This run uses the IHP SG13G2 PDK with a modified .lib file. The gates' delay, capacitance and power values were changed, so the results differ from those of the original IHP SG13G2. The other PDK files (.lef, .gds, wire RC) are unchanged.

===== src/rtl/layer_mixer_fade_if.sv =====
// rtl/layer_mixer_fade_if.sv - layer inputs, fade control and composited pixel outputs of layer_mixer_fade
//
// master: the producer of layer/fade inputs and consumer of the pixel result.
// slave : the compositor itself.
//   layer_color  N_LAYERS*PIX_W  layer i colour at [i*PIX_W +: PIX_W]
//   layer_valid  N_LAYERS        layer i covers the current pixel
//   layer_mask   N_LAYERS        static layer enable
//   blink_en     N_LAYERS        blink gating enable per layer
//   blink_sel    N_LAYERS*5      divider bit index per layer
//   bg_color     OUT_W           colour when no layer wins
//   frame_tick   1               one pulse per frame
//   fade_req     1               one-cycle fade command
//   fade_dir     1               0 = fade out, 1 = fade in
//   color        OUT_W           composited, faded colour
//   win_idx      IDX_W           winning layer index
//   hit          1               some layer won
//   fade_busy    1               ramp in progress
//   fade_done    1               completion pulse
interface layer_mixer_fade_if #(
    parameter int N_LAYERS = 8,
    parameter int PIX_W    = 16,
    parameter int OUT_W    = 12
);
    localparam int IDX_W = (N_LAYERS > 1) ? $clog2(N_LAYERS) : 1;

    logic [N_LAYERS*PIX_W-1:0] layer_color;
    logic [N_LAYERS-1:0]       layer_valid;
    logic [N_LAYERS-1:0]       layer_mask;
    logic [N_LAYERS-1:0]       blink_en;
    logic [N_LAYERS*5-1:0]     blink_sel;
    logic [OUT_W-1:0]          bg_color;
    logic                      frame_tick;
    logic                      fade_req;
    logic                      fade_dir;
    logic [OUT_W-1:0]          color;
    logic [IDX_W-1:0]          win_idx;
    logic                      hit;
    logic                      fade_busy;
    logic                      fade_done;

    modport master (
        output layer_color, layer_valid, layer_mask, blink_en, blink_sel, bg_color,
        output frame_tick, fade_req, fade_dir,
        input  color, win_idx, hit, fade_busy, fade_done
    );

    modport slave (
        input  layer_color, layer_valid, layer_mask, blink_en, blink_sel, bg_color,
        input  frame_tick, fade_req, fade_dir,
        output color, win_idx, hit, fade_busy, fade_done
    );
endinterface


===== src/rtl/layer_mixer_fade.sv =====
// rtl/layer_mixer_fade.sv - N-layer priority compositor with blink gating, colour key and frame-stepped fade
//
// Ports:
//   clk    pixel clock
//   rst_n  asynchronous active-low reset
//   bus    layer_mixer_fade_if.slave: layer colour/valid/mask/blink inputs, bg_color,
//          frame_tick/fade_req/fade_dir in; color/win_idx/hit/fade_busy/fade_done out
// Latency from layer inputs to color/win_idx/hit is 2 clk.
module layer_mixer_fade #(
    parameter int               N_LAYERS  = 8,
    parameter int               PIX_W     = 16,
    parameter int               OUT_W     = 12,
    parameter int               DIV_W     = 28,
    parameter bit               KEY_EN    = 1'b0,
    parameter logic [OUT_W-1:0] KEY       = '0,
    parameter int               FADE_STEP = 1
) (
    input  logic                clk,
    input  logic                rst_n,
    layer_mixer_fade_if.slave   bus
);
    localparam int IDX_W  = (N_LAYERS > 1) ? $clog2(N_LAYERS) : 1;
    localparam int CH_W   = OUT_W / 3;
    localparam int LVL_W  = CH_W + 1;
    localparam int STEP_C = (FADE_STEP > (2 ** CH_W)) ? (2 ** CH_W) : FADE_STEP;
    localparam logic [LVL_W-1:0] LVL_MAX  = LVL_W'(2 ** CH_W);
    localparam logic [LVL_W-1:0] LVL_STEP = LVL_W'(STEP_C);

    // ------------------------------------------------------------------
    // Free-running blink divider
    // ------------------------------------------------------------------
    logic [DIV_W-1:0] div_cnt;

    always_ff @(posedge clk or negedge rst_n) begin
        if (!rst_n) begin
            div_cnt <= '0;
        end else begin
            div_cnt <= div_cnt + DIV_W'(1);
        end
    end

    // ------------------------------------------------------------------
    // Per-layer eligibility
    // ------------------------------------------------------------------
    logic [N_LAYERS-1:0] eligible;

    for (genvar g = 0; g < N_LAYERS; g++) begin : g_layer
        logic [4:0]       sel;
        logic [OUT_W-1:0] top;
        logic [DIV_W-1:0] div_sh;
        logic             visible;
        logic             keyed;

        assign sel    = bus.blink_sel[g*5 +: 5];
        assign top    = bus.layer_color[g*PIX_W + PIX_W - OUT_W +: OUT_W];
        assign div_sh = div_cnt >> sel;
        // An index past the divider width means "no blink", not "always off".
        assign visible = ~bus.blink_en[g] | (int'(sel) >= DIV_W) | div_sh[0];
        assign keyed   = KEY_EN && (top == KEY);
        assign eligible[g] = bus.layer_valid[g] & bus.layer_mask[g] & visible & ~keyed;
    end

    // ------------------------------------------------------------------
    // Stage 1: priority select
    // ------------------------------------------------------------------
    logic [OUT_W-1:0] s1_col_nxt, s1_col;
    logic [IDX_W-1:0] s1_idx_nxt, s1_idx;
    logic             s1_hit_nxt, s1_hit;

    // Scanned from the top down so that a lower eligible index overwrites
    // a higher one and index 0 ends up with the highest priority.
    always_comb begin
        s1_col_nxt = bus.bg_color;
        s1_idx_nxt = '0;
        s1_hit_nxt = 1'b0;
        for (int i = N_LAYERS - 1; i >= 0; i--) begin
            if (eligible[i]) begin
                s1_col_nxt = bus.layer_color[i*PIX_W + PIX_W - OUT_W +: OUT_W];
                s1_idx_nxt = IDX_W'(i);
                s1_hit_nxt = 1'b1;
            end
        end
    end

    always_ff @(posedge clk or negedge rst_n) begin
        if (!rst_n) begin
            s1_col <= '0;
            s1_idx <= '0;
            s1_hit <= 1'b0;
        end else begin
            s1_col <= s1_col_nxt;
            s1_idx <= s1_idx_nxt;
            s1_hit <= s1_hit_nxt;
        end
    end

    // ------------------------------------------------------------------
    // Fade FSM
    // ------------------------------------------------------------------
    typedef enum logic [1:0] {
        IDLE     = 2'd0,
        FADE_OUT = 2'd1,
        DARK     = 2'd2,
        FADE_IN  = 2'd3
    } fade_state_t;

    fade_state_t      state, state_nxt;
    logic [LVL_W-1:0] level, level_nxt;
    logic             done_q, done_nxt;

    always_ff @(posedge clk or negedge rst_n) begin
        if (!rst_n) begin
            state  <= IDLE;
            level  <= LVL_MAX;
            done_q <= 1'b0;
        end else begin
            state  <= state_nxt;
            level  <= level_nxt;
            done_q <= done_nxt;
        end
    end

    // A request arriving with frame_tick is taken from IDLE/DARK, where the
    // tick is ignored, so the first level step waits for the next tick.
    always_comb begin
        state_nxt = state;
        level_nxt = level;
        done_nxt  = 1'b0;
        case (state)
            IDLE: begin
                if (bus.fade_req) begin
                    if (bus.fade_dir) done_nxt  = 1'b1;
                    else              state_nxt = FADE_OUT;
                end
            end
            FADE_OUT: begin
                if (bus.frame_tick) begin
                    if (level > LVL_STEP) begin
                        level_nxt = level - LVL_STEP;
                    end else begin
                        level_nxt = '0;
                        state_nxt = DARK;
                        done_nxt  = 1'b1;
                    end
                end
            end
            DARK: begin
                if (bus.fade_req) begin
                    if (bus.fade_dir) state_nxt = FADE_IN;
                    else              done_nxt  = 1'b1;
                end
            end
            FADE_IN: begin
                if (bus.frame_tick) begin
                    if (level < LVL_MAX - LVL_STEP) begin
                        level_nxt = level + LVL_STEP;
                    end else begin
                        level_nxt = LVL_MAX;
                        state_nxt = IDLE;
                        done_nxt  = 1'b1;
                    end
                end
            end
            default: begin
                state_nxt = IDLE;
                level_nxt = LVL_MAX;
            end
        endcase
    end

    // ------------------------------------------------------------------
    // Stage 2: brightness scaling
    // ------------------------------------------------------------------
    logic [OUT_W-1:0] faded;

    for (genvar c = 0; c < 3; c++) begin : g_ch
        logic [2*CH_W:0] prod;
        assign prod = {{(CH_W+1){1'b0}}, s1_col[c*CH_W +: CH_W]} * {{CH_W{1'b0}}, level};
        // c <= 2^CH_W-1 and level <= 2^CH_W keep the shifted product within CH_W bits.
        assign faded[c*CH_W +: CH_W] = prod[CH_W +: CH_W];
    end

    if (OUT_W > 3 * CH_W) begin : g_pad
        assign faded[OUT_W-1:3*CH_W] = '0;
    end

    logic [OUT_W-1:0] out_col;
    logic [IDX_W-1:0] out_idx;
    logic             out_hit;

    always_ff @(posedge clk or negedge rst_n) begin
        if (!rst_n) begin
            out_col <= '0;
            out_idx <= '0;
            out_hit <= 1'b0;
        end else begin
            out_col <= faded;
            out_idx <= s1_idx;
            out_hit <= s1_hit;
        end
    end

    assign bus.color     = out_col;
    assign bus.win_idx   = out_idx;
    assign bus.hit       = out_hit;
    assign bus.fade_busy = (state == FADE_OUT) || (state == FADE_IN);
    assign bus.fade_done = done_q;

endmodule


===== src/flat_wrapper.sv =====
// flat-port wrapper written by rule: the top's interface ports become plain ports
module layer_mixer_fade_flat 
#(
    parameter int               N_LAYERS  = 8,
    parameter int               PIX_W     = 16,
    parameter int               OUT_W     = 12,
    parameter int               DIV_W     = 28,
    parameter bit               KEY_EN    = 1'b0,
    parameter logic [OUT_W-1:0] KEY       = '0,
    parameter int               FADE_STEP = 1
)
  (clk, rst_n, bus_layer_color, bus_layer_valid, bus_layer_mask, bus_blink_en, bus_blink_sel, bus_bg_color, bus_frame_tick, bus_fade_req, bus_fade_dir, bus_color, bus_win_idx, bus_hit, bus_fade_busy, bus_fade_done);
  layer_mixer_fade_if #(.N_LAYERS(N_LAYERS), .PIX_W(PIX_W), .OUT_W(OUT_W)) bus_i ();
  input  logic clk;
  input  logic rst_n;
  input wire logic [$bits(bus_i.layer_color)-1:0] bus_layer_color;
  input wire logic [$bits(bus_i.layer_valid)-1:0] bus_layer_valid;
  input wire logic [$bits(bus_i.layer_mask)-1:0] bus_layer_mask;
  input wire logic [$bits(bus_i.blink_en)-1:0] bus_blink_en;
  input wire logic [$bits(bus_i.blink_sel)-1:0] bus_blink_sel;
  input wire logic [$bits(bus_i.bg_color)-1:0] bus_bg_color;
  input wire logic [$bits(bus_i.frame_tick)-1:0] bus_frame_tick;
  input wire logic [$bits(bus_i.fade_req)-1:0] bus_fade_req;
  input wire logic [$bits(bus_i.fade_dir)-1:0] bus_fade_dir;
  output wire logic [$bits(bus_i.color)-1:0] bus_color;
  output wire logic [$bits(bus_i.win_idx)-1:0] bus_win_idx;
  output wire logic [$bits(bus_i.hit)-1:0] bus_hit;
  output wire logic [$bits(bus_i.fade_busy)-1:0] bus_fade_busy;
  output wire logic [$bits(bus_i.fade_done)-1:0] bus_fade_done;
  assign bus_i.layer_color = bus_layer_color;
  assign bus_i.layer_valid = bus_layer_valid;
  assign bus_i.layer_mask = bus_layer_mask;
  assign bus_i.blink_en = bus_blink_en;
  assign bus_i.blink_sel = bus_blink_sel;
  assign bus_i.bg_color = bus_bg_color;
  assign bus_i.frame_tick = bus_frame_tick;
  assign bus_i.fade_req = bus_fade_req;
  assign bus_i.fade_dir = bus_fade_dir;
  assign bus_color = bus_i.color;
  assign bus_win_idx = bus_i.win_idx;
  assign bus_hit = bus_i.hit;
  assign bus_fade_busy = bus_i.fade_busy;
  assign bus_fade_done = bus_i.fade_done;
  layer_mixer_fade #(.N_LAYERS(N_LAYERS), .PIX_W(PIX_W), .OUT_W(OUT_W), .DIV_W(DIV_W), .KEY_EN(KEY_EN), .KEY(KEY), .FADE_STEP(FADE_STEP)) u_core (.clk(clk), .rst_n(rst_n), .bus(bus_i));
endmodule

===== config.mk =====
export PLATFORM = ihp-sg13g2
export DESIGN_NAME = layer_mixer_fade_flat
export DESIGN_NICKNAME = d
export VERILOG_FILES = /design/src/rtl/layer_mixer_fade_if.sv /design/src/rtl/layer_mixer_fade.sv /design/src/flat_wrapper.sv
export SDC_FILE = /design/constraint.sdc
export NUM_CORES = 1
export LEC_CHECK = 0
export BUFFER_PORTS_ARGS = -buffer_cell sg13g2_buf_4
export CORE_ASPECT_RATIO = 0.7
export CORE_UTILIZATION = 40
export DETAILED_ROUTE_END_ITERATION = 7
export LIB_FILES = /design/modified/sg13g2_stdcell_typ_1p20V_25C.lib
export PLACE_DENSITY = 0.67
export SLEW_MARGIN = 20
export SYNTH_ARGS = -nofsm -noshare
export SYNTH_HDL_FRONTEND = slang
export SYNTH_SLANG_ARGS = --single-unit

===== constraint.sdc =====
create_clock -name clk -period 2 [get_ports clk]
set_clock_uncertainty 0.1 [all_clocks]
set_input_delay 0.3 -clock clk [delete_from_list [all_inputs] [get_ports clk]]
set_output_delay 0.3 -clock clk [all_outputs]
set_load 0.03 [all_outputs]

===== ihp-sg13g2_excerpts/config.mk =====
# Some lines of ihp-sg13g2/config.mk
# The design's config.mk overrides what is set with ?=.
export DONT_USE_CELLS += \
sg13g2_lgcp_1 \
sg13g2_sighold \
sg13g2_slgcp_1 \
sg13g2_dfrbp_2
export CORE_MARGIN ?= 17.5
export PLACE_DENSITY ?= 0.65
export MIN_ROUTING_LAYER    ?= Metal2
export MAX_ROUTING_LAYER    ?= Metal5

===== ihp-sg13g2_excerpts/tech.lef =====
# Some lines of ihp-sg13g2/lef/sg13g2_tech.lef
LAYER Metal2
  TYPE ROUTING ;
  DIRECTION VERTICAL ;
  PITCH 0.48 ;
  WIDTH 0.20 ;
END Metal2
LAYER Metal3
  TYPE ROUTING ;
  DIRECTION HORIZONTAL ;
  PITCH 0.42 ;
  WIDTH 0.20 ;
END Metal3
LAYER Metal4
  TYPE ROUTING ;
  DIRECTION VERTICAL ;
  PITCH 0.48 ;
  WIDTH 0.20 ;
END Metal4
LAYER Metal5
  TYPE ROUTING ;
  DIRECTION HORIZONTAL ;
  PITCH 0.42 ;
  WIDTH 0.20 ;
END Metal5
# Some lines of ihp-sg13g2/lef/sg13g2_stdcell.lef
SITE CoreSite
  CLASS CORE ;
  SIZE 0.48 BY 3.78 ;
END CoreSite

===== ihp-sg13g2_excerpts/setRC.tcl =====
# Some lines of ihp-sg13g2/setRC.tcl
# Resistance in kohm and capacitance in pF, per um of wire. Final timing uses extracted values instead.
set_layer_rc -layer Metal2 -resistance 2.53519E-03 -capacitance 1.69121E-04
set_layer_rc -layer Metal3 -resistance 1.54329E-03 -capacitance 1.82832E-04
set_layer_rc -layer Metal4 -resistance 6.31424E-04 -capacitance 1.66454E-04
set_layer_rc -layer Metal5 -resistance 6.84051E-04 -capacitance 8.57431E-05
set_wire_rc -signal -resistance 2.07259E-03 -capacitance 1.73072E-04
set_wire_rc -clock -resistance 2.48603E-03 -capacitance 1.44812E-04

===== ihp-sg13g2_excerpts/modified/cells.lib =====
/* modified .lib (not the original values) */
/* Excerpt of the modified library that the flow read. It holds, for a selection of cell families,
   the type with the most total area after synthesis of run 1. It also covers part of the worst
   setup path after synthesis of run 1. Delay tables are given for some arcs of that path, cut to
   the rows and columns near its slews and loads. Of an arc's conditions, only those that set its
   delay on the path are kept. Further tables are examples, with their first few index points only.
   Other cells, attributes and tables are omitted. */
/* /design/modified/sg13g2_stdcell_typ_1p20V_25C.lib (modified) */
library (sg13g2_stdcell_typ_1p20V_25C) {
  delay_model : table_lookup;
  capacitive_load_unit (1,pf);
  leakage_power_unit : "1pW";
  time_unit : "1ns";
  voltage_unit : "1V";
  input_threshold_pct_fall : 50;
  input_threshold_pct_rise : 50;
  nom_voltage : 1.2;
  output_threshold_pct_fall : 50;
  output_threshold_pct_rise : 50;
  slew_lower_threshold_pct_fall : 20;
  slew_lower_threshold_pct_rise : 20;
  slew_upper_threshold_pct_fall : 80;
  slew_upper_threshold_pct_rise : 80;
  power_lut_template (POWER_7x7ds1) {
    variable_1 : input_transition_time;
    variable_2 : total_output_net_capacitance;
  }
  lu_table_template (TIMING_DELAY_7x7ds1) {
    variable_1 : input_net_transition;
    variable_2 : total_output_net_capacitance;
  }
  power_lut_template (passive_POWER_7x1ds1) {
    variable_1 : input_transition_time;
  }
  cell (sg13g2_a221oi_1) {
    area : 14.5152;
    pin (Y) {
      direction : "output";
      function : "!((A1*A2)+(B1*B2)+C1)";
      max_capacitance : 0.3;
      timing () {
        related_pin : "A2";
        timing_sense : negative_unate;
        timing_type : combinational;
        when : "(A1 * B1 * !B2 * !C1)";
        cell_rise (TIMING_DELAY_7x7ds1) {
          index_1 ("0.0186, 0.0966");
          index_2 ("0.001, 0.0234, 0.039");
          values ( \
            "0.0616829, 0.165505, 0.236865", \
            "0.0774218, 0.181898, 0.253365" \
          );
        }
      }
    }
    pin (A1) {
      direction : "input";
      capacitance : 0.00231391;
      rise_capacitance : 0.00229417;
      fall_capacitance : 0.00233364;
    }
    pin (A2) {
      direction : "input";
      capacitance : 0.00234193;
      rise_capacitance : 0.00237959;
      fall_capacitance : 0.00230427;
    }
    pin (B1) {
      direction : "input";
      capacitance : 0.00228113;
      rise_capacitance : 0.00227464;
      fall_capacitance : 0.00228762;
    }
    pin (B2) {
      direction : "input";
      capacitance : 0.00235606;
      rise_capacitance : 0.00240649;
      fall_capacitance : 0.00230563;
    }
    pin (C1) {
      direction : "input";
      capacitance : 0.0022276;
      rise_capacitance : 0.00228803;
      fall_capacitance : 0.00216718;
    }
  }
  cell (sg13g2_a22oi_1) {
    area : 10.8486;
    cell_leakage_power : 168.027;
    pin (Y) {
      direction : "output";
      function : "!((A1*A2)+(B1*B2))";
      max_capacitance : 0.3;
    }
    pin (A1) {
      direction : "input";
      capacitance : 0.00242082;
      rise_capacitance : 0.00240284;
      fall_capacitance : 0.00243879;
    }
    pin (A2) {
      direction : "input";
      capacitance : 0.00241464;
      rise_capacitance : 0.00245471;
      fall_capacitance : 0.00237458;
    }
    pin (B1) {
      direction : "input";
      capacitance : 0.00236954;
      rise_capacitance : 0.00247654;
      fall_capacitance : 0.00226255;
    }
    pin (B2) {
      direction : "input";
      capacitance : 0.002352;
      rise_capacitance : 0.00240146;
      fall_capacitance : 0.00230256;
    }
  }
  cell (sg13g2_and2_1) {
    area : 9.072;
    cell_leakage_power : 100.455;
    pin (X) {
      direction : "output";
      function : "(A*B)";
      max_capacitance : 0.3;
      timing () {
        related_pin : "A";
        timing_sense : positive_unate;
        timing_type : combinational;
        cell_rise (TIMING_DELAY_7x7ds1) {
          index_1 ("0.0186, 0.0966");
          index_2 ("0.001, 0.0234");
          values ( \
            "0.0358006, 0.0729443", \
            "0.0531831, 0.0908523" \
          );
        }
      }
    }
    pin (A) {
      direction : "input";
      capacitance : 0.00213575;
      rise_capacitance : 0.00213727;
      fall_capacitance : 0.00213422;
    }
    pin (B) {
      direction : "input";
      capacitance : 0.00213034;
      rise_capacitance : 0.00217518;
      fall_capacitance : 0.0020855;
    }
  }
  cell (sg13g2_buf_1) {
    area : 7.2576;
    cell_leakage_power : 147.825;
    pin (X) {
      direction : "output";
      function : "A";
      max_capacitance : 0.3;
      timing () {
        related_pin : "A";
        timing_sense : positive_unate;
        timing_type : combinational;
        cell_rise (TIMING_DELAY_7x7ds1) {
          index_1 ("0.0186, 0.0966, 0.174");
          index_2 ("0.001, 0.0234, 0.039, 0.0648");
          values ( \
            "0.0397607, 0.092252, 0.127113, 0.184655", \
            "0.0663794, 0.119382, 0.1543, 0.211752", \
            "0.0830304, 0.136623, 0.171474, 0.229023" \
          );
        }
      }
    }
    pin (A) {
      direction : "input";
      capacitance : 0.00258026;
      rise_capacitance : 0.00261371;
      fall_capacitance : 0.00254682;
    }
  }
  cell (sg13g2_dfrbpq_1) {
    area : 48.9888;
    cell_leakage_power : 541.147;
    pin (Q) {
      direction : "output";
      function : "IQ";
      max_capacitance : 0.3;
      timing () {
        related_pin : "CLK";
        timing_sense : non_unate;
        timing_type : rising_edge;
        cell_rise (TIMING_DELAY_7x7ds1) {
          index_1 ("0.0186, 0.0966");
          index_2 ("0.001, 0.0234, 0.039");
          values ( \
            "0.0844085, 0.11964, 0.143031", \
            "0.104697, 0.140239, 0.163692" \
          );
        }
      }
    }
    pin (CLK) {
      direction : "input";
      capacitance : 0.00279738;
      rise_capacitance : 0.00299904;
      fall_capacitance : 0.0025621;
      internal_power () {
        rise_power (passive_POWER_7x1ds1) {
          index_1 ("0.0186, 0.0966, 0.174");
          values ( \
            "0.0133666, 0.0128992, 0.0129311" \
          );
        }
      }
    }
    pin (D) {
      direction : "input";
      capacitance : 0.00143382;
      rise_capacitance : 0.00142363;
      fall_capacitance : 0.00144402;
    }
    pin (RESET_B) {
      direction : "input";
      capacitance : 0.00513753;
      rise_capacitance : 0.00514756;
      fall_capacitance : 0.00512916;
    }
    ff (IQ,IQN) {
      clear : "RESET_B'";
      clocked_on : "CLK";
      next_state : "D";
    }
  }
  cell (sg13g2_inv_1) {
    area : 5.4432;
    cell_leakage_power : 56.0728;
    pin (Y) {
      direction : "output";
      function : "!(A)";
      max_capacitance : 0.3;
      timing () {
        related_pin : "A";
        timing_sense : negative_unate;
        timing_type : combinational;
        cell_rise (TIMING_DELAY_7x7ds1) {
          index_1 ("0.0186, 0.0966");
          index_2 ("0.001, 0.0234");
          values ( \
            "0.0127501, 0.0526361", \
            "0.0246967, 0.078975" \
          );
        }
      }
    }
    pin (A) {
      direction : "input";
      capacitance : 0.00243733;
      rise_capacitance : 0.00248132;
      fall_capacitance : 0.00239335;
    }
  }
  cell (sg13g2_mux2_1) {
    area : 18.144;
    pin (X) {
      direction : "output";
      function : "(!S*A0)+(S*A1)";
      max_capacitance : 0.3;
      timing () {
        related_pin : "A0";
        timing_sense : positive_unate;
        timing_type : combinational;
        cell_fall (TIMING_DELAY_7x7ds1) {
          index_1 ("0.0186, 0.0966");
          index_2 ("0.001, 0.0234, 0.039");
          values ( \
            "0.0631705, 0.11155, 0.13591", \
            "0.083709, 0.132798, 0.157279" \
          );
        }
      }
      timing () {
        related_pin : "A1";
        timing_sense : positive_unate;
        timing_type : combinational;
        cell_fall (TIMING_DELAY_7x7ds1) {
          index_1 ("0.0186, 0.0966");
          index_2 ("0.001, 0.0234, 0.039");
          values ( \
            "0.0630458, 0.111649, 0.136035", \
            "0.0836388, 0.132884, 0.157397" \
          );
        }
      }
    }
    pin (A0) {
      direction : "input";
      capacitance : 0.00211322;
      rise_capacitance : 0.00214549;
      fall_capacitance : 0.00208094;
    }
    pin (A1) {
      direction : "input";
      capacitance : 0.0021923;
      rise_capacitance : 0.00222444;
      fall_capacitance : 0.00216016;
    }
    pin (S) {
      direction : "input";
      capacitance : 0.00383824;
      rise_capacitance : 0.00387341;
      fall_capacitance : 0.00380306;
    }
  }
  cell (sg13g2_mux4_1) {
    area : 38.1024;
    cell_leakage_power : 362.681;
    pin (X) {
      direction : "output";
      function : "(A0*(!S0*!S1))+(A1*(S0*!S1))+(A2*(!S0*S1))+(A3*(S0*S1))";
      max_capacitance : 0.3;
      timing () {
        related_pin : "S0";
        timing_sense : negative_unate;
        timing_type : combinational;
        when : "(A2 * !A3 * S1)";
        cell_fall (TIMING_DELAY_7x7ds1) {
          index_1 ("0.0186, 0.0966, 0.174");
          index_2 ("0.001, 0.0234");
          values ( \
            "0.126643, 0.179256", \
            "0.152378, 0.2049", \
            "0.168795, 0.22126" \
          );
        }
      }
      internal_power () {
        related_pin : "S1";
        rise_power (POWER_7x7ds1) {
          index_1 ("0.0186, 0.0966, 0.174");
          index_2 ("0.001, 0.0234, 0.039");
          values ( \
            "0.00862631, 0.00897338, 0.00902639", \
            "0.00896665, 0.00938703, 0.00941464", \
            "0.00928211, 0.00960007, 0.00968359" \
          );
        }
      }
    }
    pin (A0) {
      direction : "input";
      capacitance : 0.00211462;
      rise_capacitance : 0.00214767;
      fall_capacitance : 0.00208158;
    }
    pin (A1) {
      direction : "input";
      capacitance : 0.0020974;
      rise_capacitance : 0.00212842;
      fall_capacitance : 0.00206639;
    }
    pin (A2) {
      direction : "input";
      capacitance : 0.0021136;
      rise_capacitance : 0.00214533;
      fall_capacitance : 0.00208187;
    }
    pin (A3) {
      direction : "input";
      capacitance : 0.00216054;
      rise_capacitance : 0.00219138;
      fall_capacitance : 0.00212969;
    }
    pin (S0) {
      direction : "input";
      capacitance : 0.00626907;
      rise_capacitance : 0.0074713;
      fall_capacitance : 0.00506684;
    }
    pin (S1) {
      direction : "input";
      capacitance : 0.00381372;
      rise_capacitance : 0.00385571;
      fall_capacitance : 0.00377173;
    }
  }
  cell (sg13g2_nand2_1) {
    area : 7.2576;
    cell_leakage_power : 64.9965;
    pin (Y) {
      direction : "output";
      function : "!(A*B)";
      max_capacitance : 0.3;
      timing () {
        related_pin : "B";
        timing_sense : negative_unate;
        timing_type : combinational;
        cell_fall (TIMING_DELAY_7x7ds1) {
          index_1 ("0.0186, 0.0966, 0.174, 0.3294");
          index_2 ("0.001, 0.0234");
          values ( \
            "0.0220884, 0.0807503", \
            "0.0376075, 0.103988", \
            "0.0466019, 0.123706", \
            "0.0581699, 0.155979" \
          );
        }
      }
      internal_power () {
        related_pin : "B";
        rise_power (POWER_7x7ds1) {
          index_1 ("0.0186, 0.0966, 0.174");
          index_2 ("0.001, 0.0234, 0.039");
          values ( \
            "0.00274295, 0.00295042, 0.00291571", \
            "0.00252844, 0.002759, 0.00276631", \
            "0.00269203, 0.00267228, 0.00272446" \
          );
        }
      }
    }
    pin (A) {
      direction : "input";
      capacitance : 0.00303023;
      rise_capacitance : 0.00307402;
      fall_capacitance : 0.00298643;
    }
    pin (B) {
      direction : "input";
      capacitance : 0.00312703;
      rise_capacitance : 0.00325083;
      fall_capacitance : 0.00300321;
    }
  }
  cell (sg13g2_nand4_1) {
    area : 10.8864;
    pin (Y) {
      direction : "output";
      function : "!(A*B*C*D)";
      max_capacitance : 0.3;
      timing () {
        related_pin : "D";
        timing_sense : negative_unate;
        timing_type : combinational;
        cell_rise (TIMING_DELAY_7x7ds1) {
          index_1 ("0.0186, 0.0966");
          index_2 ("0.001, 0.0234");
          values ( \
            "0.0215314, 0.0630731", \
            "0.0425745, 0.0906929" \
          );
        }
      }
    }
    pin (A) {
      direction : "input";
      capacitance : 0.00301458;
      rise_capacitance : 0.00304759;
      fall_capacitance : 0.00298156;
    }
    pin (B) {
      direction : "input";
      capacitance : 0.00316086;
      rise_capacitance : 0.00326233;
      fall_capacitance : 0.00305937;
    }
    pin (C) {
      direction : "input";
      capacitance : 0.00318052;
      rise_capacitance : 0.00329534;
      fall_capacitance : 0.00306571;
    }
    pin (D) {
      direction : "input";
      capacitance : 0.00314931;
      rise_capacitance : 0.00327733;
      fall_capacitance : 0.00302129;
    }
  }
  cell (sg13g2_nor2b_1) {
    area : 9.072;
    cell_leakage_power : 123.745;
    pin (Y) {
      direction : "output";
      function : "!(A+!B_N)";
      max_capacitance : 0.3;
      timing () {
        related_pin : "A";
        timing_sense : negative_unate;
        timing_type : combinational;
        cell_rise (TIMING_DELAY_7x7ds1) {
          index_1 ("0.0186, 0.0966, 0.174");
          index_2 ("0.001, 0.0234, 0.039");
          values ( \
            "0.0201335, 0.0958102, 0.147206", \
            "0.0332048, 0.115915, 0.167377", \
            "0.0402513, 0.134977, 0.18725" \
          );
        }
      }
    }
    pin (A) {
      direction : "input";
      capacitance : 0.00254343;
      rise_capacitance : 0.00260772;
      fall_capacitance : 0.00247913;
    }
    pin (B_N) {
      direction : "input";
      capacitance : 0.00197136;
      rise_capacitance : 0.00199763;
      fall_capacitance : 0.00194509;
    }
  }
  cell (sg13g2_o21ai_1) {
    area : 9.072;
    cell_leakage_power : 153.234;
    pin (Y) {
      direction : "output";
      function : "!((A1+A2)*B1)";
      max_capacitance : 0.3;
      timing () {
        related_pin : "A1";
        timing_sense : negative_unate;
        timing_type : combinational;
        cell_rise (TIMING_DELAY_7x7ds1) {
          index_1 ("0.0186, 0.0966");
          index_2 ("0.001, 0.0234");
          values ( \
            "0.0454522, 0.152066", \
            "0.0648368, 0.174102" \
          );
        }
      }
    }
    pin (A1) {
      direction : "input";
      capacitance : 0.00266352;
      rise_capacitance : 0.0027367;
      fall_capacitance : 0.00259035;
    }
    pin (A2) {
      direction : "input";
      capacitance : 0.00263907;
      rise_capacitance : 0.00278676;
      fall_capacitance : 0.00249139;
    }
    pin (B1) {
      direction : "input";
      capacitance : 0.00253561;
      rise_capacitance : 0.0026067;
      fall_capacitance : 0.00246452;
    }
  }
  cell (sg13g2_or2_1) {
    area : 9.072;
    cell_leakage_power : 160.853;
    pin (X) {
      direction : "output";
      function : "(A+B)";
      max_capacitance : 0.3;
      timing () {
        related_pin : "A";
        timing_sense : positive_unate;
        timing_type : combinational;
        cell_rise (TIMING_DELAY_7x7ds1) {
          index_1 ("0.0186, 0.0966");
          index_2 ("0.001, 0.0234, 0.039");
          values ( \
            "0.0479117, 0.10399, 0.140908", \
            "0.0795008, 0.136024, 0.172987" \
          );
        }
      }
    }
    pin (A) {
      direction : "input";
      capacitance : 0.00261688;
      rise_capacitance : 0.00260686;
      fall_capacitance : 0.00262688;
    }
    pin (B) {
      direction : "input";
      capacitance : 0.00243495;
      rise_capacitance : 0.0024899;
      fall_capacitance : 0.00237999;
    }
  }
  cell (sg13g2_xnor2_1) {
    area : 14.5152;
    cell_leakage_power : 239.563;
    pin (Y) {
      direction : "output";
      function : "!(A^B)";
      max_capacitance : 0.3;
      timing () {
        related_pin : "A";
        timing_sense : non_unate;
        timing_type : combinational;
        cell_rise (TIMING_DELAY_7x7ds1) {
          index_1 ("0.0186, 0.0966");
          index_2 ("0.001, 0.0234, 0.039");
          values ( \
            "0.0435169, 0.149132, 0.221078", \
            "0.0655502, 0.174866, 0.247103" \
          );
        }
      }
    }
    pin (A) {
      direction : "input";
      capacitance : 0.00511583;
      rise_capacitance : 0.00514603;
      fall_capacitance : 0.00508563;
    }
    pin (B) {
      direction : "input";
      capacitance : 0.00463036;
      rise_capacitance : 0.00464975;
      fall_capacitance : 0.00461098;
    }
  }
}

The following results are with the modified .lib, not the original.
# After elaboration in Yosys (flattened, before gate mapping)
# Index checks and enable logic that the tools add are counted.
# op_classes
bitwise_logic	40
multipliers	3
n_div	0
addsub	3
reduce_logical	5
shifts	8
n_eq_ne	11
order_cmp	10
n_mux	47
# op_table
cell	count
$shr A28 B5 Y1	8
$mux W12	8
$ge A5 B5 Y1 const B	8
$add A28 B1 Y28 const B	1
$mul A4 B5 Y8	3
$mux W3	8
$mux W5	4
$and A1 B1 Y1	16
$mux W1	16
$mux W2	8
$ne A2 B2 Y1 const B	8
$or A1 B1 Y1	16
$pmux W5 S2	1
$not A1 Y1	8
$pmux W2 S4	1
$reduce_and A8 Y1	1
$add A5 B1 Y5 const B	1
$gt A5 B1 Y1 const B	1
$lt A5 B4 Y1 const B	1
$sub A5 B1 Y5 const B	1
$eq A2 B2 Y1 const B	2
$pmux W1 S4	1
$reduce_and A3 Y1	1
$eq A2 B1 Y1 const B	1
3 further kinds	3
# totals
wordCells	137
out_inout_bits	18
romBits	0
ram_bits	0
input_bits	209
n_memories	0
latch_bits	0
ff_bits	68

# Depth between registers and ports, before layout
# Gate-level depths: netlist of run 1.
# logic_depth
depth_word	12
ltp_mapped	12

# Worst setup path before layout of run 1
# OpenSTA, ideal clock, no wires.
# synth_timing
path_type	input-to-reg
startpoint	input port bus_blink_sel[36]
endpoint	register u_core.s1_col[8]
slack_ps	665
cell_stages	11
n_path_buf	3
t_arrival_ps	1171
path_cell_list	buf_1 -> mux4_1 -> mux2_1 -> mux2_1 -> a221oi_1 -> buf_1 -> buf_1 -> nand2_1 -> nand4_1 -> nand4_1 -> a22oi_1
# synth_via
elab_chain_len	12
word_cells_on_any_way	13
classes_between	order compare: 1; shift: 1; mux: 8; bitwise: 3
# synth_rtl
item	line_no	rtl
from (decl)	flat_wrapper.sv:20	input wire logic [$bits(bus_i.blink_sel)-1:0] bus_blink_sel;
$ge A5 B5 Y1	layer_mixer_fade.sv:58	assign visible = ~bus.blink_en[g] | (int'(sel) >= DIV_W) | div_sh[0];
$or A1 B1 Y1	layer_mixer_fade.sv:58	
$or A1 B1 Y1 *	layer_mixer_fade.sv:58	
$and A1 B1 Y1 *	layer_mixer_fade.sv:60	assign eligible[g] = bus.layer_valid[g] & bus.layer_mask[g] & visible & ~keyed;
$mux W12 * (8 in a row)	layer_mixer_fade.sv:77	if (eligible[i]) begin
net u_core.s1_col_nxt[8]	layer_mixer_fade.sv:66	logic [OUT_W-1:0] s1_col_nxt, s1_col;
to (signal assigned)	layer_mixer_fade.sv:91	s1_col <= s1_col_nxt;
to (decl)	layer_mixer_fade.sv:66	
# Mark *: on every way through the listed nets, which the timed path passes. The rest lies on a longest branch.
# A chain may end at the register's enable or synchronous reset.

# Worst setup path after layout of run 1
# layout_timing
startpoint	register u_core.div_cnt[8]
endpoint	register u_core.s1_col[7]
# layout_via
elab_chain_len	11
word_cells_on_any_way	32
classes_between	shift: 8; mux: 8; bitwise: 16
# layout_rtl
item	line_no	rtl
from (decl)	layer_mixer_fade.sv:32	logic [DIV_W-1:0] div_cnt;
from (signal assigned)	layer_mixer_fade.sv:38	div_cnt <= div_cnt + DIV_W'(1);
$shr A28 B5 Y1	layer_mixer_fade.sv:56	assign div_sh = div_cnt >> sel;
$or A1 B1 Y1	layer_mixer_fade.sv:58	
$and A1 B1 Y1	layer_mixer_fade.sv:60	
$mux W12 (7 in a row)	layer_mixer_fade.sv:77	
$mux W12 *	layer_mixer_fade.sv:77	
net u_core.s1_col_nxt[7]	layer_mixer_fade.sv:66	
# Marked as above.

# Use of the excerpt's cells after synthesis of run 1
# synth_cell_usage
cell	count	total_area_um2
dfrbpq_1	68	3331.2
mux4_1	52	1981.3
nand2_1	113	820.1
xnor2_1	49	711.2
mux2_1	33	598.8
o21ai_1	66	598.8
buf_1	79	573.4
nand4_1	46	500.8
a22oi_1	43	466.5
inv_1	60	326.6
nor2b_1	26	235.9
a221oi_1	15	217.7
and2_1	22	199.6
or2_1	10	90.7
other types (19)	224	2300.7
total	906	12953.2

# Worst setup path after synthesis of run 1, arc by arc
# OpenSTA, ideal clock, no wires.
# synth_path_start
path_type	input-to-reg
port_arrival_ns	0.3000
# synth_arcs
cell	arc	edges	input_transition_ns	fanout	load_pF	cell_delay_ns	out_arrival_ns
buf_1	A to X	rise to rise	0.0000	7	0.0451	0.1342	0.4342
mux4_1	S0 to X	rise to fall	0.1528	1	0.0022	0.1670	0.6012
mux2_1	A1 to X	fall to fall	0.0243	2	0.0046	0.0723	0.6735
mux2_1	A0 to X	fall to fall	0.0258	1	0.0023	0.0679	0.7413
a221oi_1	A2 to Y	fall to rise	0.0218	1	0.0026	0.0698	0.8111
buf_1	A to X	rise to rise	0.0535	4	0.0114	0.0761	0.8873
buf_1	A to X	rise to rise	0.0455	10	0.0325	0.1220	1.0092
nand2_1	B to Y	rise to fall	0.1124	1	0.0030	0.0456	1.0549
nand4_1	D to Y	fall to rise	0.0255	1	0.0033	0.0277	1.0825
nand4_1	B to Y	rise to fall	0.0260	1	0.0024	0.0536	1.1362
a22oi_1	A1 to Y	fall to rise	0.0495	1	0.0014	0.0352	1.1714
# synth_capture
t_arrival_ns	1.1714
required_ns	1.8362
slack_ns	0.6648

The following results are with the modified .lib, not the original.
==> flow_summary_export.csv, run 1 <==
group,metric,value,unit
global_routing,grt_overflow,0,
routing,drt_iter0_drc,380,
timing,slew_violations,0,
timing,worst_slew_pin_slew,415,ps
die,taps,0,
clock_network,clk_path_buf_depth,2,
pwr,power_frac_clock,0.247,
clock_network,clock_latency,240,ps
critical_path,cp.buffers_inverters,3,
timing,maxSlewHeadroom,0.834,
global_routing,grt_pass1_vias,7647,
die,num_rows,39,
critical_path,crit_path_max_fanout,7,
critical_path,path_delay_family,"buffers and inverters",
routing,drt-total-wl,35.6,mm
critical_path,crit_path_end_kind,"register",
timing,max_freq,655,MHz
routing,dr.pass1.iters,4,
timing,period_needed,1530,ps
placed_design,gp_congestion,0.602,
routing,vias,7215,
die,core,0.0316,sq mm
yosys,synth.cell_area,0.0130,sq mm
die,initial_utilization,0.410,
clock_network,cts_setup_buffers,0,
yosys,ys_seq_area_frac,0.257,
flow_run,max_cap_viol_count,0,
final_layout,n_antenna_cell,0,
routing,via_per_inst,6.44,
pwr,power.density,472,mW/mm^2
clock_network,root_buffer,"buf_8",
die,fp.dieW,250,um
die,die_y,186,um
pwr,p_int,5690,uW
critical_path,path_class,"register to register",
timing,setup_viol,0,
pwr,seqPwrFrac,0.363,
pwr,switching_share,0.269,
critical_path,worstPathRequired,2070,ps
placed_design,portBuffers,194,
timing,final.setup.tns,0,ps
critical_path,max_stage_delay,240,ps
routing,wl_metal2,16.2,mm
die,dieArea,0.0464,sq mm
timing,period_share,0.764,
routing,wl_metal4,650,um
placed_design,hpwl,29.7,mm
critical_path,crit_path_top_delay_cell,"a221oi_1",
hold_path,hp-class,"register to register",
final_layout,drive_gt1_frac,0.206,
clock_network,cts_made_buffers,17,
timing,hold_viol,0,
yosys,ys_ff_latch,68,
critical_path,crit_path_start_kind,"register",
pwr,leakage,1.07,uW
clock_network,cts_tree,"done",
final_layout,fin_area,0.0165,sq mm
critical_path,cp.arrival,1600,ps
routing,drc_errors,0,
pwr,power.switching,2090,uW
global_routing,antenna_found_initial,0,
critical_path,path_cells,"buf_1 > mux2_1 > mux4_1 > o21ai_1 > a221oi_1 > nor3_2 > buf_1 > buf_1 > nand3b_1 > nand4_1 > a22oi_1",
die,design.portCount,227,
final_layout,area_growth,27.3,%
yosys,yosys_warnings,1,
yosys,yosysUniqueCellTypes,33,
routing,wl_metal3,18.6,mm
global_routing,grt_pass1_wl,53.4,mm
global_routing,grt_start_max_net_pins,17,
routing,drtAntennaViolNets,0,
final_layout,nets,1319,
clock_network,cts_resized,0,
yosys,synth-main-ff-cell,"dfrbpq_1",
pwr,worst_ir_drop_vdd,12100,uV
yosys,postSynthCellCount,906,
clock_network,cts.sinks,68,
yosys,syn-num-nets,1115,
final_layout,finish.utilization,0.521,
yosys,syn_avg_cell_area,14.3,sq um
clock_network,htreeDepth,4,
routing,wl_per_cell,31.7,um
timing,drv_fanout,1,
run_status,status,"finished with violations",
clock_network,cts_hold_buf,0,
critical_path,worst_path_most_repeated_cell,"buf_1",
clock_network,cts.clk_slew.worst_paths,20,ps
global_routing,grtUsageTotal,0.101,
pwr,power_frac_comb,0.390,
run_status,violations,"max-fanout violations",
placed_design,placed_area,0.0156,sq mm
timing,rsz0062_at_grt,"false",
registers in the layout, summed over array words and instances, names as in the netlist:
signal and cells:
u_core.s1_hit 1, u_core.s1_idx 3, u_core.bus.win_idx 3, u_core.s1_col 12
u_core.state 2, u_core.level 5, u_core.bus.color 12, u_core.bus.hit 1
u_core.div_cnt 28, u_core.bus.fade_done 1
worst paths after layout:
path / start / endpoint / slack [ps] / cells after the start
setup / recovery: u_core.div_cnt[8]$_DFF_PN0_ / u_core.s1_col[7]$_DFF_PN0_ / 470 / 11
hold / removal: u_core.s1_hit$_DFF_PN0_ / u_core.bus.hit$_DFF_PN0_ / 1 / 0
setup reg to reg: u_core.div_cnt[8]$_DFF_PN0_ / u_core.s1_col[7]$_DFF_PN0_ / 470 / 11
hold reg to reg: u_core.s1_hit$_DFF_PN0_ / u_core.bus.hit$_DFF_PN0_ / 1 / 0
max in group asynchronous: rst_n / u_core.s1_col[11]$_DFF_PN0_ / 1180 / 4
min in group asynchronous: rst_n / u_core.div_cnt[12]$_DFF_PN0_ / 130 / 1
layout by cell type (no fill, tap or decap), drive strengths merged, types with 21 or more instances in the layout:
master	netlist	final
dfrbpq	68	68
nand3	25	25
nand2b	21	21
buf	103	317
o21ai	66	66
nand4	46	46
nor2	33	33
and2	22	22
nor2b	26	26
mux2	33	33
a21oi	46	46
inv	60	60
a22oi	43	43
xnor2	49	49
nand2	113	113
mux4	52	52
synth_stat cells, types with 10 or more instances:
master / instances / share of area
nand4_1: 46 / 0.039
xnor2_1: 49 / 0.055
a22oi_1: 43 / 0.036
and2_1: 22 / 0.015
or2_1: 10 / 0.0070
mux2_1: 33 / 0.046
nand2b_1: 21 / 0.015
nor2_1: 31 / 0.017
buf_2: 19 / 0.013
buf_1: 79 / 0.044
o21ai_1: 66 / 0.046
dfrbpq_1: 68 / 0.26
inv_1: 60 / 0.025
nand3_1: 25 / 0.018
a221oi_1: 15 / 0.017
nand2_1: 113 / 0.063
nand3b_1: 20 / 0.020
nor2b_1: 26 / 0.018
xor2_1: 19 / 0.021
a21oi_1: 46 / 0.032
mux4_1: 52 / 0.15
nor3_1: 17 / 0.012
cells by family (layout without fill, tap and decap cells):
| logic type | after synthesis | in the layout | share of synthesized area |
|---|---|---|---|
| xor+xnor | 68 | 68 | 0.0762 |
| simple gates | 347 | 347 | 0.241 |
| buf+inv | 163 | 377 | 0.0905 |
| flops | 68 | 68 | 0.257 |
| compound gates | 175 | 175 | 0.136 |
| mux | 85 | 85 | 0.199 |
worst register-to-register path: stages, from the launching register on:
cell	delay, ps
dfrbpq_1	130
buf_1	190
mux2_1	100
mux4_1	100
o21ai_1	30
a221oi_1	240
nor3_2	100
buf_1	100
buf_1	100
nand3b_1	40
nand4_1	170
a22oi_1	60
stage by stage:
stage | instances | worst slack, ps | total power, uW | hold WS (ps)
detailed placement | 1091 | 396 | 5850 | -1.77
global route | 1120 | 345 | 8140 | 2.97
CTS | 1120 | 475 | 7780 | 1.06
floorplan | 906 | 665 | 5010 | -2.08
global placement | 1091 | 415 | 5800 | -1.50
finish | 1120 | 472 | 7780 | 1.15
routing by layer:
layer,track usage,part of all wire
Metal4,0.00343,0.018
Metal2,0.210,0.46
Metal5,0,0.0018
Metal3,0.193,0.52
final cells by class:
type / instances / area, sq um
inverter: 60 / 327
timing repair buffer: 288 / 3530
sequential: 68 / 3330
fill: 1807 / 15100
clock buffer: 29 / 858
multi-input combinational: 675 / 8450
power groups by stage:
| stage | combinational [uW] | clock (uW) | sequential, uW |
|---|---|---|---|
| 5_1_grt | 3300 | 2000 | 2840 |
| 2_1_floorplan | 2120 | 0 | 2890 |
| 6_report | 3030 | 1920 | 2830 |
| 4_1_cts | 3020 | 1940 | 2830 |
| 3_3_place_gp | 2960 | 0 | 2840 |
| 3_5_place_dp | 3010 | 0 | 2840 |
Power figures use the tool's default switching activity.
==> inputs of run 2 (changes only) <==
--- a/config.mk
+++ b/config.mk
@@ -5,12 +5,13 @@
 export SDC_FILE = /design/constraint.sdc
 export NUM_CORES = 1
 export LEC_CHECK = 0
+export ABC_AREA = 1
 export BUFFER_PORTS_ARGS = -buffer_cell sg13g2_buf_4
 export CORE_ASPECT_RATIO = 0.7
 export CORE_UTILIZATION = 40
 export DETAILED_ROUTE_END_ITERATION = 7
 export LIB_FILES = /design/modified/sg13g2_stdcell_typ_1p20V_25C.lib
-export PLACE_DENSITY = 0.67
+export PLACE_DENSITY = 0.66
 export SLEW_MARGIN = 20
 export SYNTH_ARGS = -nofsm -noshare
 export SYNTH_HDL_FRONTEND = slang
==> constraint.sdc (replaced) <==
create_clock -name clk -period 1.54 [get_ports clk]
set_clock_uncertainty 0.1 [all_clocks]
set_input_delay 0.231 -clock clk [delete_from_list [all_inputs] [get_ports clk]]
set_output_delay 0.231 -clock clk [all_outputs]
set_load 0.03 [all_outputs]
The following results are with the modified .lib, not the original.
==> run 2 against run 1 <==
  * The flow still finishes with violations (max-fanout violations)
  * Combinational power increased by 29%
  * Non-clock buffer count fell by 7
  * Power grew 30%
  * Die area rose by 3.9%
  * Clock power increased by 30%
  * Final cell count is 38% higher
  * Register-to-register slack worse by 180 ps
  * Cell area is 4.4% higher
  * Largest cell class unchanged
==> flow_summary_export.csv, run 2 <==
group,metric,value,unit
run_status,status,"finished with violations",
run_status,violations,"max-fanout violations",
critical_path,crit_path_start_kind,"register",
critical_path,path_class,"register to register",
pwr,worst_ir_drop_vdd,16700,uV
yosys,synth_compound_gate_area_share,0.247,
routing,drt-total-wl,37.4,mm
flow_run,max_cap_viol_count,0,
routing,drtAntennaViolNets,0,
final_layout,largest_register,"u_core.div_cnt",
yosys,synth-main-ff-cell,"dfrbpq_1",
critical_path,crit_path_end_kind,"register",
routing,wl_metal3,19.8,mm
final_layout,area_growth,26.9,%
yosys,muxShareOfSynthArea,0,
pwr,fin_total_pwr,10100,uW
yosys,yosys-top-cells-count,"301 x a21oi_1, 212 x inv_1, 186 x nor2_1, 171 x nand2_1, 86 x nor2b_1",
critical_path,worstPathRequired,1620,ps
die,fp.dieW,255,um
die,design.portCount,227,
clock_network,cts_made_buffers,17,
routing,vias,8560,
yosys,ys_ff_latch,68,
routing,drc_errors,0,
timing,final.setup.worst_slack,296,ps
timing,slew_violations,0,
clock_network,clk_path_buf_depth,2,
yosys,yosys_warnings,1,
placed_design,gp_congestion,0.620,
critical_path,path_cells,"inv_1 > o21ai_1 > nand2_1 > nand2_1 > nor2_1 > nor2b_1 > nor2b_1 > a21oi_1 > buf_1 > buf_2 > nand3_1 > nand2_1 > a21oi_1 > nor2b_1 > nor2b_1 > nor2b_1 > inv_1",
yosys,yosys.area_share.simple,0.314,
placed_design,preCtsSetupSlack,116,ps
yosys,synth_xor_area_frac,0.0556,
final_layout,n_antenna_cell,0,
critical_path,max_stage_delay,180,ps
yosys,syn_avg_cell_area,10.4,sq um
critical_path,cp.arrival,1320,ps
timing,final.setup.tns,0,ps
yosys,synth_comb_area_leader,"simple AND/OR/NAND/NOR gates",
yosys,yosysUniqueCellTypes,27,
clock_network,cts_hold_buf,0,
pwr,power.density,587,mW/mm^2
critical_path,crit_path_top_delay_cell,"dfrbpq_1",
critical_path,worst_path_most_repeated_cell,"nor2b_1",
clock_network,cts.sinks,68,
die,dieArea,0.0482,sq mm
final_layout,final_cell_mix,"301 x a21oi_1, 212 x inv_1, 196 x buf_4, 186 x nor2_1, 171 x nand2_1",
global_routing,grt_pass1_wl,57.7,mm
die,taps,0,
critical_path,crit_path_max_fanout,8,
routing,wl_metal4,739,um
global_routing,antenna_found_initial,0,
timing,maxSlewHeadroom,0.908,
clock_network,cts.clk_slew.worst_paths,20,ps
placed_design,hpwl,31.0,mm
yosys,postSynthCellCount,1306,
routing,wl_metal2,16.8,mm
die,initial_utilization,0.408,
global_routing,grt_start_max_net_pins,17,
hold_path,hp-class,"register to register",
clock_network,htreeDepth,4,
pwr,leakage,1.10,uW
routing,drt_iter0_drc,479,
placed_design,portBuffers,194,
clock_network,cts_resized,0,
timing,max_freq,804,MHz
timing,rsz0062_at_grt,"false",
yosys,syn-num-nets,1515,
yosys,synth.most_common_cell,"a21oi_1",
die,num_rows,40,
yosys,synth_top_area_share,0.246,
clock_network,root_buffer,"buf_8",
routing,wl_per_cell,24.2,um
timing,drv_fanout,1,
timing,worst_slew_pin_slew,231,ps
final_layout,nFillCells,2076,
final_layout,layout_commonest_cell,"a21oi_1",
global_routing,grt_pass1_vias,8778,
final_layout,drive_gt1_frac,0.156,
global_routing,grtUsageTotal,0.103,
timing,hold_viol,0,
yosys,yosysTopAreaCell,"dfrbpq_1",
clock_network,clock_latency,240,ps
clock_network,cts_tree,"done",
timing,whs,1.54,ps
yosys,ys_seq_area_frac,0.246,
final_layout,largest_register_ffs,28,
die,core,0.0332,sq mm
timing,setup_viol,0,
clock_network,cts_setup_buffers,0,
timing,period_share,0.808,
routing,dr.pass1.iters,4,
final_layout,nets,1748,
routing,via_per_inst,5.53,
yosys,synth_area_leaders,"dfrbpq_1 25%, a21oi_1 20%, nor2_1 10%",
timing,period_needed,1240,ps
global_routing,grt_overflow,0,
die,die_y,189,um
yosys,synth.cell_area,0.0136,sq mm
==> run 2: changes by cell type after synthesis, sizes merged, moves of 17 or more <==
cell    delta
nand4     -43
nor2     +155
nor2b     +61
mux4      -52
a22oi     -34
nand3b    -17
nand2     +62
mux2      -33
a21oi    +255
buf       -36
inv      +156
==> run 2: kinds of logic after synthesis <==
kind of cell	after synthesis
AO/OA/AOI/OAI	368
XOR/XNOR	52
flip-flops	68
buffers and inverters	283
AND/OR/NAND/NOR	535
==> run 2: routing by layer <==
| layer | global-route usage | up-vias | part of all wire |
|---|---|---|---|
| Metal1 | - | 4647 | - |
| Metal3 | 0.197 | 144 | 0.53 |
| Metal5 | 0 | - | 0.00027 |
| Metal4 | 0.000180 | 4 | 0.020 |
| Metal2 | 0.214 | 3765 | 0.45 |
==> run 2: area by class of cell <==
type                    instances  area (sq um)  area share
inverters                     216          1190      0.0691
repair buffers                281          3470       0.201
multi-input cells             955          8370       0.486
clock buffers                  29           858      0.0498
flip-flops and latches         68          3330       0.193
==> run 2: worst paths after layout <==
check / endpoint / slack, ps / cells past startpoint / startpoint
min: u_core.bus.win_idx[2]$_DFF_PN0_ / 2 / 0 / u_core.s1_idx[2]$_DFF_PN0_
min reg2reg: u_core.bus.win_idx[2]$_DFF_PN0_ / 2 / 0 / u_core.s1_idx[2]$_DFF_PN0_
max: u_core.s1_col[3]$_DFF_PN0_ / 300 / 17 / u_core.div_cnt[10]$_DFF_PN0_
max reg2reg: u_core.s1_col[3]$_DFF_PN0_ / 300 / 17 / u_core.div_cnt[10]$_DFF_PN0_
min in group asynchronous: u_core.bus.color[4]$_DFF_PN0_ / 170 / 2 / rst_n
max in group asynchronous: u_core.div_cnt[15]$_DFF_PN0_ / 930 / 3 / rst_n
==> run 2: report_power, final <==
group	internal, uW	switching (uW)
Sequential	3550	165
Combinational	2050	1850
Clock	1800	695
Total	7390	2710
==> run 2: stage by stage <==
| step | utilization | area [sq um] | std cells |
|---|---|---|---|
| 4_1_cts | 0.518 | 17200 | 1549 |
| 6_report | 0.518 | 17200 | 1549 |
| 2_1_floorplan | - | 13600 | 1306 |
| 5_1_grt | 0.518 | 17200 | 1549 |
| 3_5_place_dp | 0.492 | 16400 | 1520 |
| 3_3_place_gp | 0.492 | 16400 | 1520 |
==> run 2: worst max-delay path: cells and delay by family, from the launching register on <==
kind	cells	cell delay, ps
simple gates	10	310
buf+inv	4	380
flops	1	180
compound gates	3	210
==> inputs of run 3 (changes only) <==
==> constraint.sdc (replaced) <==
create_clock -name clk -period 1.25 [get_ports clk]
set_clock_uncertainty 0.1 [all_clocks]
set_input_delay 0.1875 -clock clk [delete_from_list [all_inputs] [get_ports clk]]
set_output_delay 0.1875 -clock clk [all_outputs]
set_load 0.03 [all_outputs]
The following results are with the modified .lib, not the original.
==> run 3 against run 2 <==
  * The run still ends with max-fanout violations unresolved
  * Non-clock buffer count increased by 28
  * Cell area increased by 2.3%
  * Clock-buffer cell count unchanged
  * First-iteration DRC count decreased by 11%
  * Wire length increased by 0.26%
  * Register-to-register slack got worse by 170 ps
  * Worst hold slack got worse by 0.97 ps
  * Fmax increased by 11%
  * Global-route usage increased by 0.077 points
  * Sequential cell count unchanged
==> flow_summary_export.csv, run 3 (synthesized netlist as in run 2, its figures left out) <==
group,metric,value,unit
die,dieArea,0.0482,sq mm
final_layout,nets,1776,
final_layout,finalNonFillerCells,1577,
global_routing,grt_start_max_net_pins,17,
timing,rsz0062_at_grt,"false",
routing,wl_metal3,20.1,mm
timing,drv_fanout,1,
placed_design,hpwl,31.3,mm
critical_path,crit_path_end_kind,"register",
die,die_y,189,um
clock_network,cts_made_buffers,17,
critical_path,crit_path_top_delay_cell,"dlygate4sd3_1",
clock_network,clock_latency,240,ps
global_routing,grt_pass1_wl,58.2,mm
timing,maxSlewHeadroom,0.927,
critical_path,path_cells,"buf_1 > inv_1 > nor2_1 > inv_1 > nor2_1 > a21oi_1 > nand2_1 > inv_1 > nor4_1 > nor2_1 > dlygate4sd3_1",
critical_path,r2r-start,"u_core.level[0]$_DFFE_PN0P_",
die,num_rows,40,
timing,max_freq,892,MHz
timing,period_share,0.897,
routing,via_per_inst,5.52,
critical_path,path_delay_family,"buffers and inverters",
clock_network,htreeDepth,4,
final_layout,drive_gt1_frac,0.168,
pwr,worst_ir_drop_vdd,19700,uV
pwr,leakage,1.08,uW
routing,drt_iter0_drc,428,
clock_network,cts.clk_slew.worst_paths,20,ps
routing,dr.pass1.iters,5,
hold_path,hp-start,"u_core.s1_idx[0]$_DFF_PN0_",
placed_design,portBuffers,194,
clock_network,clk_path_buf_depth,2,
die,initial_utilization,0.408,
routing,drt-total-wl,37.5,mm
critical_path,cp.arrival,1200,ps
critical_path,crit_path_start_kind,"register",
global_routing,antenna_found_initial,0,
timing,slew_violations,0,
pwr,fin_total_pwr,12500,uW
global_routing,grtUsageTotal,0.103,
global_routing,grt_overflow,0,
critical_path,crit_path_max_fanout,7,
pwr,power.density,711,mW/mm^2
final_layout,final_cell_mix,"300 x a21oi_1, 212 x inv_1, 195 x buf_4, 186 x nor2_1, 171 x nand2_1",
hold_path,hp-class,"register to register",
routing,wl_per_cell,23.8,um
critical_path,startpoint,"u_core.level[0]$_DFFE_PN0P_",
routing,wl_metal2,16.6,mm
timing,setup_viol,0,
routing,wl_metal4,816,um
timing,worst_slew_pin_slew,183,ps
global_routing,grt_pass1_vias,8925,
routing,vias,8706,
final_layout,layout_commonest_cell,"a21oi_1",
flow_run,max_cap_viol_count,0,
critical_path,cp.buffers_inverters,5,
final_layout,area_growth,29.9,%
clock_network,cts.sinks,68,
timing,hold_viol,0,
die,core,0.0332,sq mm
die,design.portCount,227,
placed_design,dp.cells,1541,
clock_network,cts_tree,"done",
critical_path,max_stage_delay,290,ps
placed_design,gp_congestion,0.619,
routing,top_layer_used,"Metal5",
timing,whs,0.568,ps
routing,drtAntennaViolNets,0,
critical_path,worstPathRequired,1330,ps
run_status,status,"finished with violations",
clock_network,root_buffer,"buf_8",
timing,final.setup.tns,0,ps
timing,period_needed,1120,ps
die,fp.dieW,255,um
final_layout,n_antenna_cell,0,
routing,drc_errors,0,
run_status,violations,"max-fanout violations",
die,taps,0,
final_layout,largest_register,"u_core.div_cnt",
final_layout,largest_register_ffs,28,
critical_path,path_class,"register to register",
## run 3: routing by layer
metal | up-vias | global-route usage
Metal4 | 4 | 0
Metal5 | - | 0
Metal1 | 4710 | -
Metal3 | 175 | 0.199
Metal2 | 3817 | 0.214
## run 3: metrics by stage
step                      setup slack, ps   util  cell area, sq um
final                                 128  0.530             17600
after global routing                 22.1  0.530             17600
after global placement               19.7  0.501             16600
after detailed placement             12.7  0.501             16600
after floorplan                       229      -             13600
after CTS                             101  0.530             17600
## run 3: worst paths after layout
check	endpoint	slack [ps]	cells after the start
worst max-delay path	u_core.state[0]$_DFFE_PN0P_	130	11
worst min register to register	u_core.bus.win_idx[0]$_DFF_PN0_	0.6	0
min in group asynchronous	u_core.bus.color[6]$_DFF_PN0_	280	2
max in group asynchronous	u_core.div_cnt[2]$_DFF_PN0_	430	4
worst max register to register	u_core.state[0]$_DFFE_PN0P_	130	11
worst min-delay path	u_core.bus.win_idx[0]$_DFF_PN0_	0.6	0
## run 3: cell type report
cell class	instances	area [sq um]
repair buffers	309	3860
clock buffers	29	858
inverters	216	1190
fillers	2120	15600
flip-flops and latches	68	3330
multi-input cells	955	8380
## run 3: where the power goes
part	internal (uW)	switching, uW	total [uW]
clock	2210	848	3060
sequential	4370	202	4570
combinational	2590	2300	4890
total	9170	3350	12500
## run 3: timing repair
action,CTS,global route
hold endpoints to repair,8,0
hold buffers,6,0
gates resized for setup,0,1
setup buffers,0,1
setup endpoints to repair,0,7
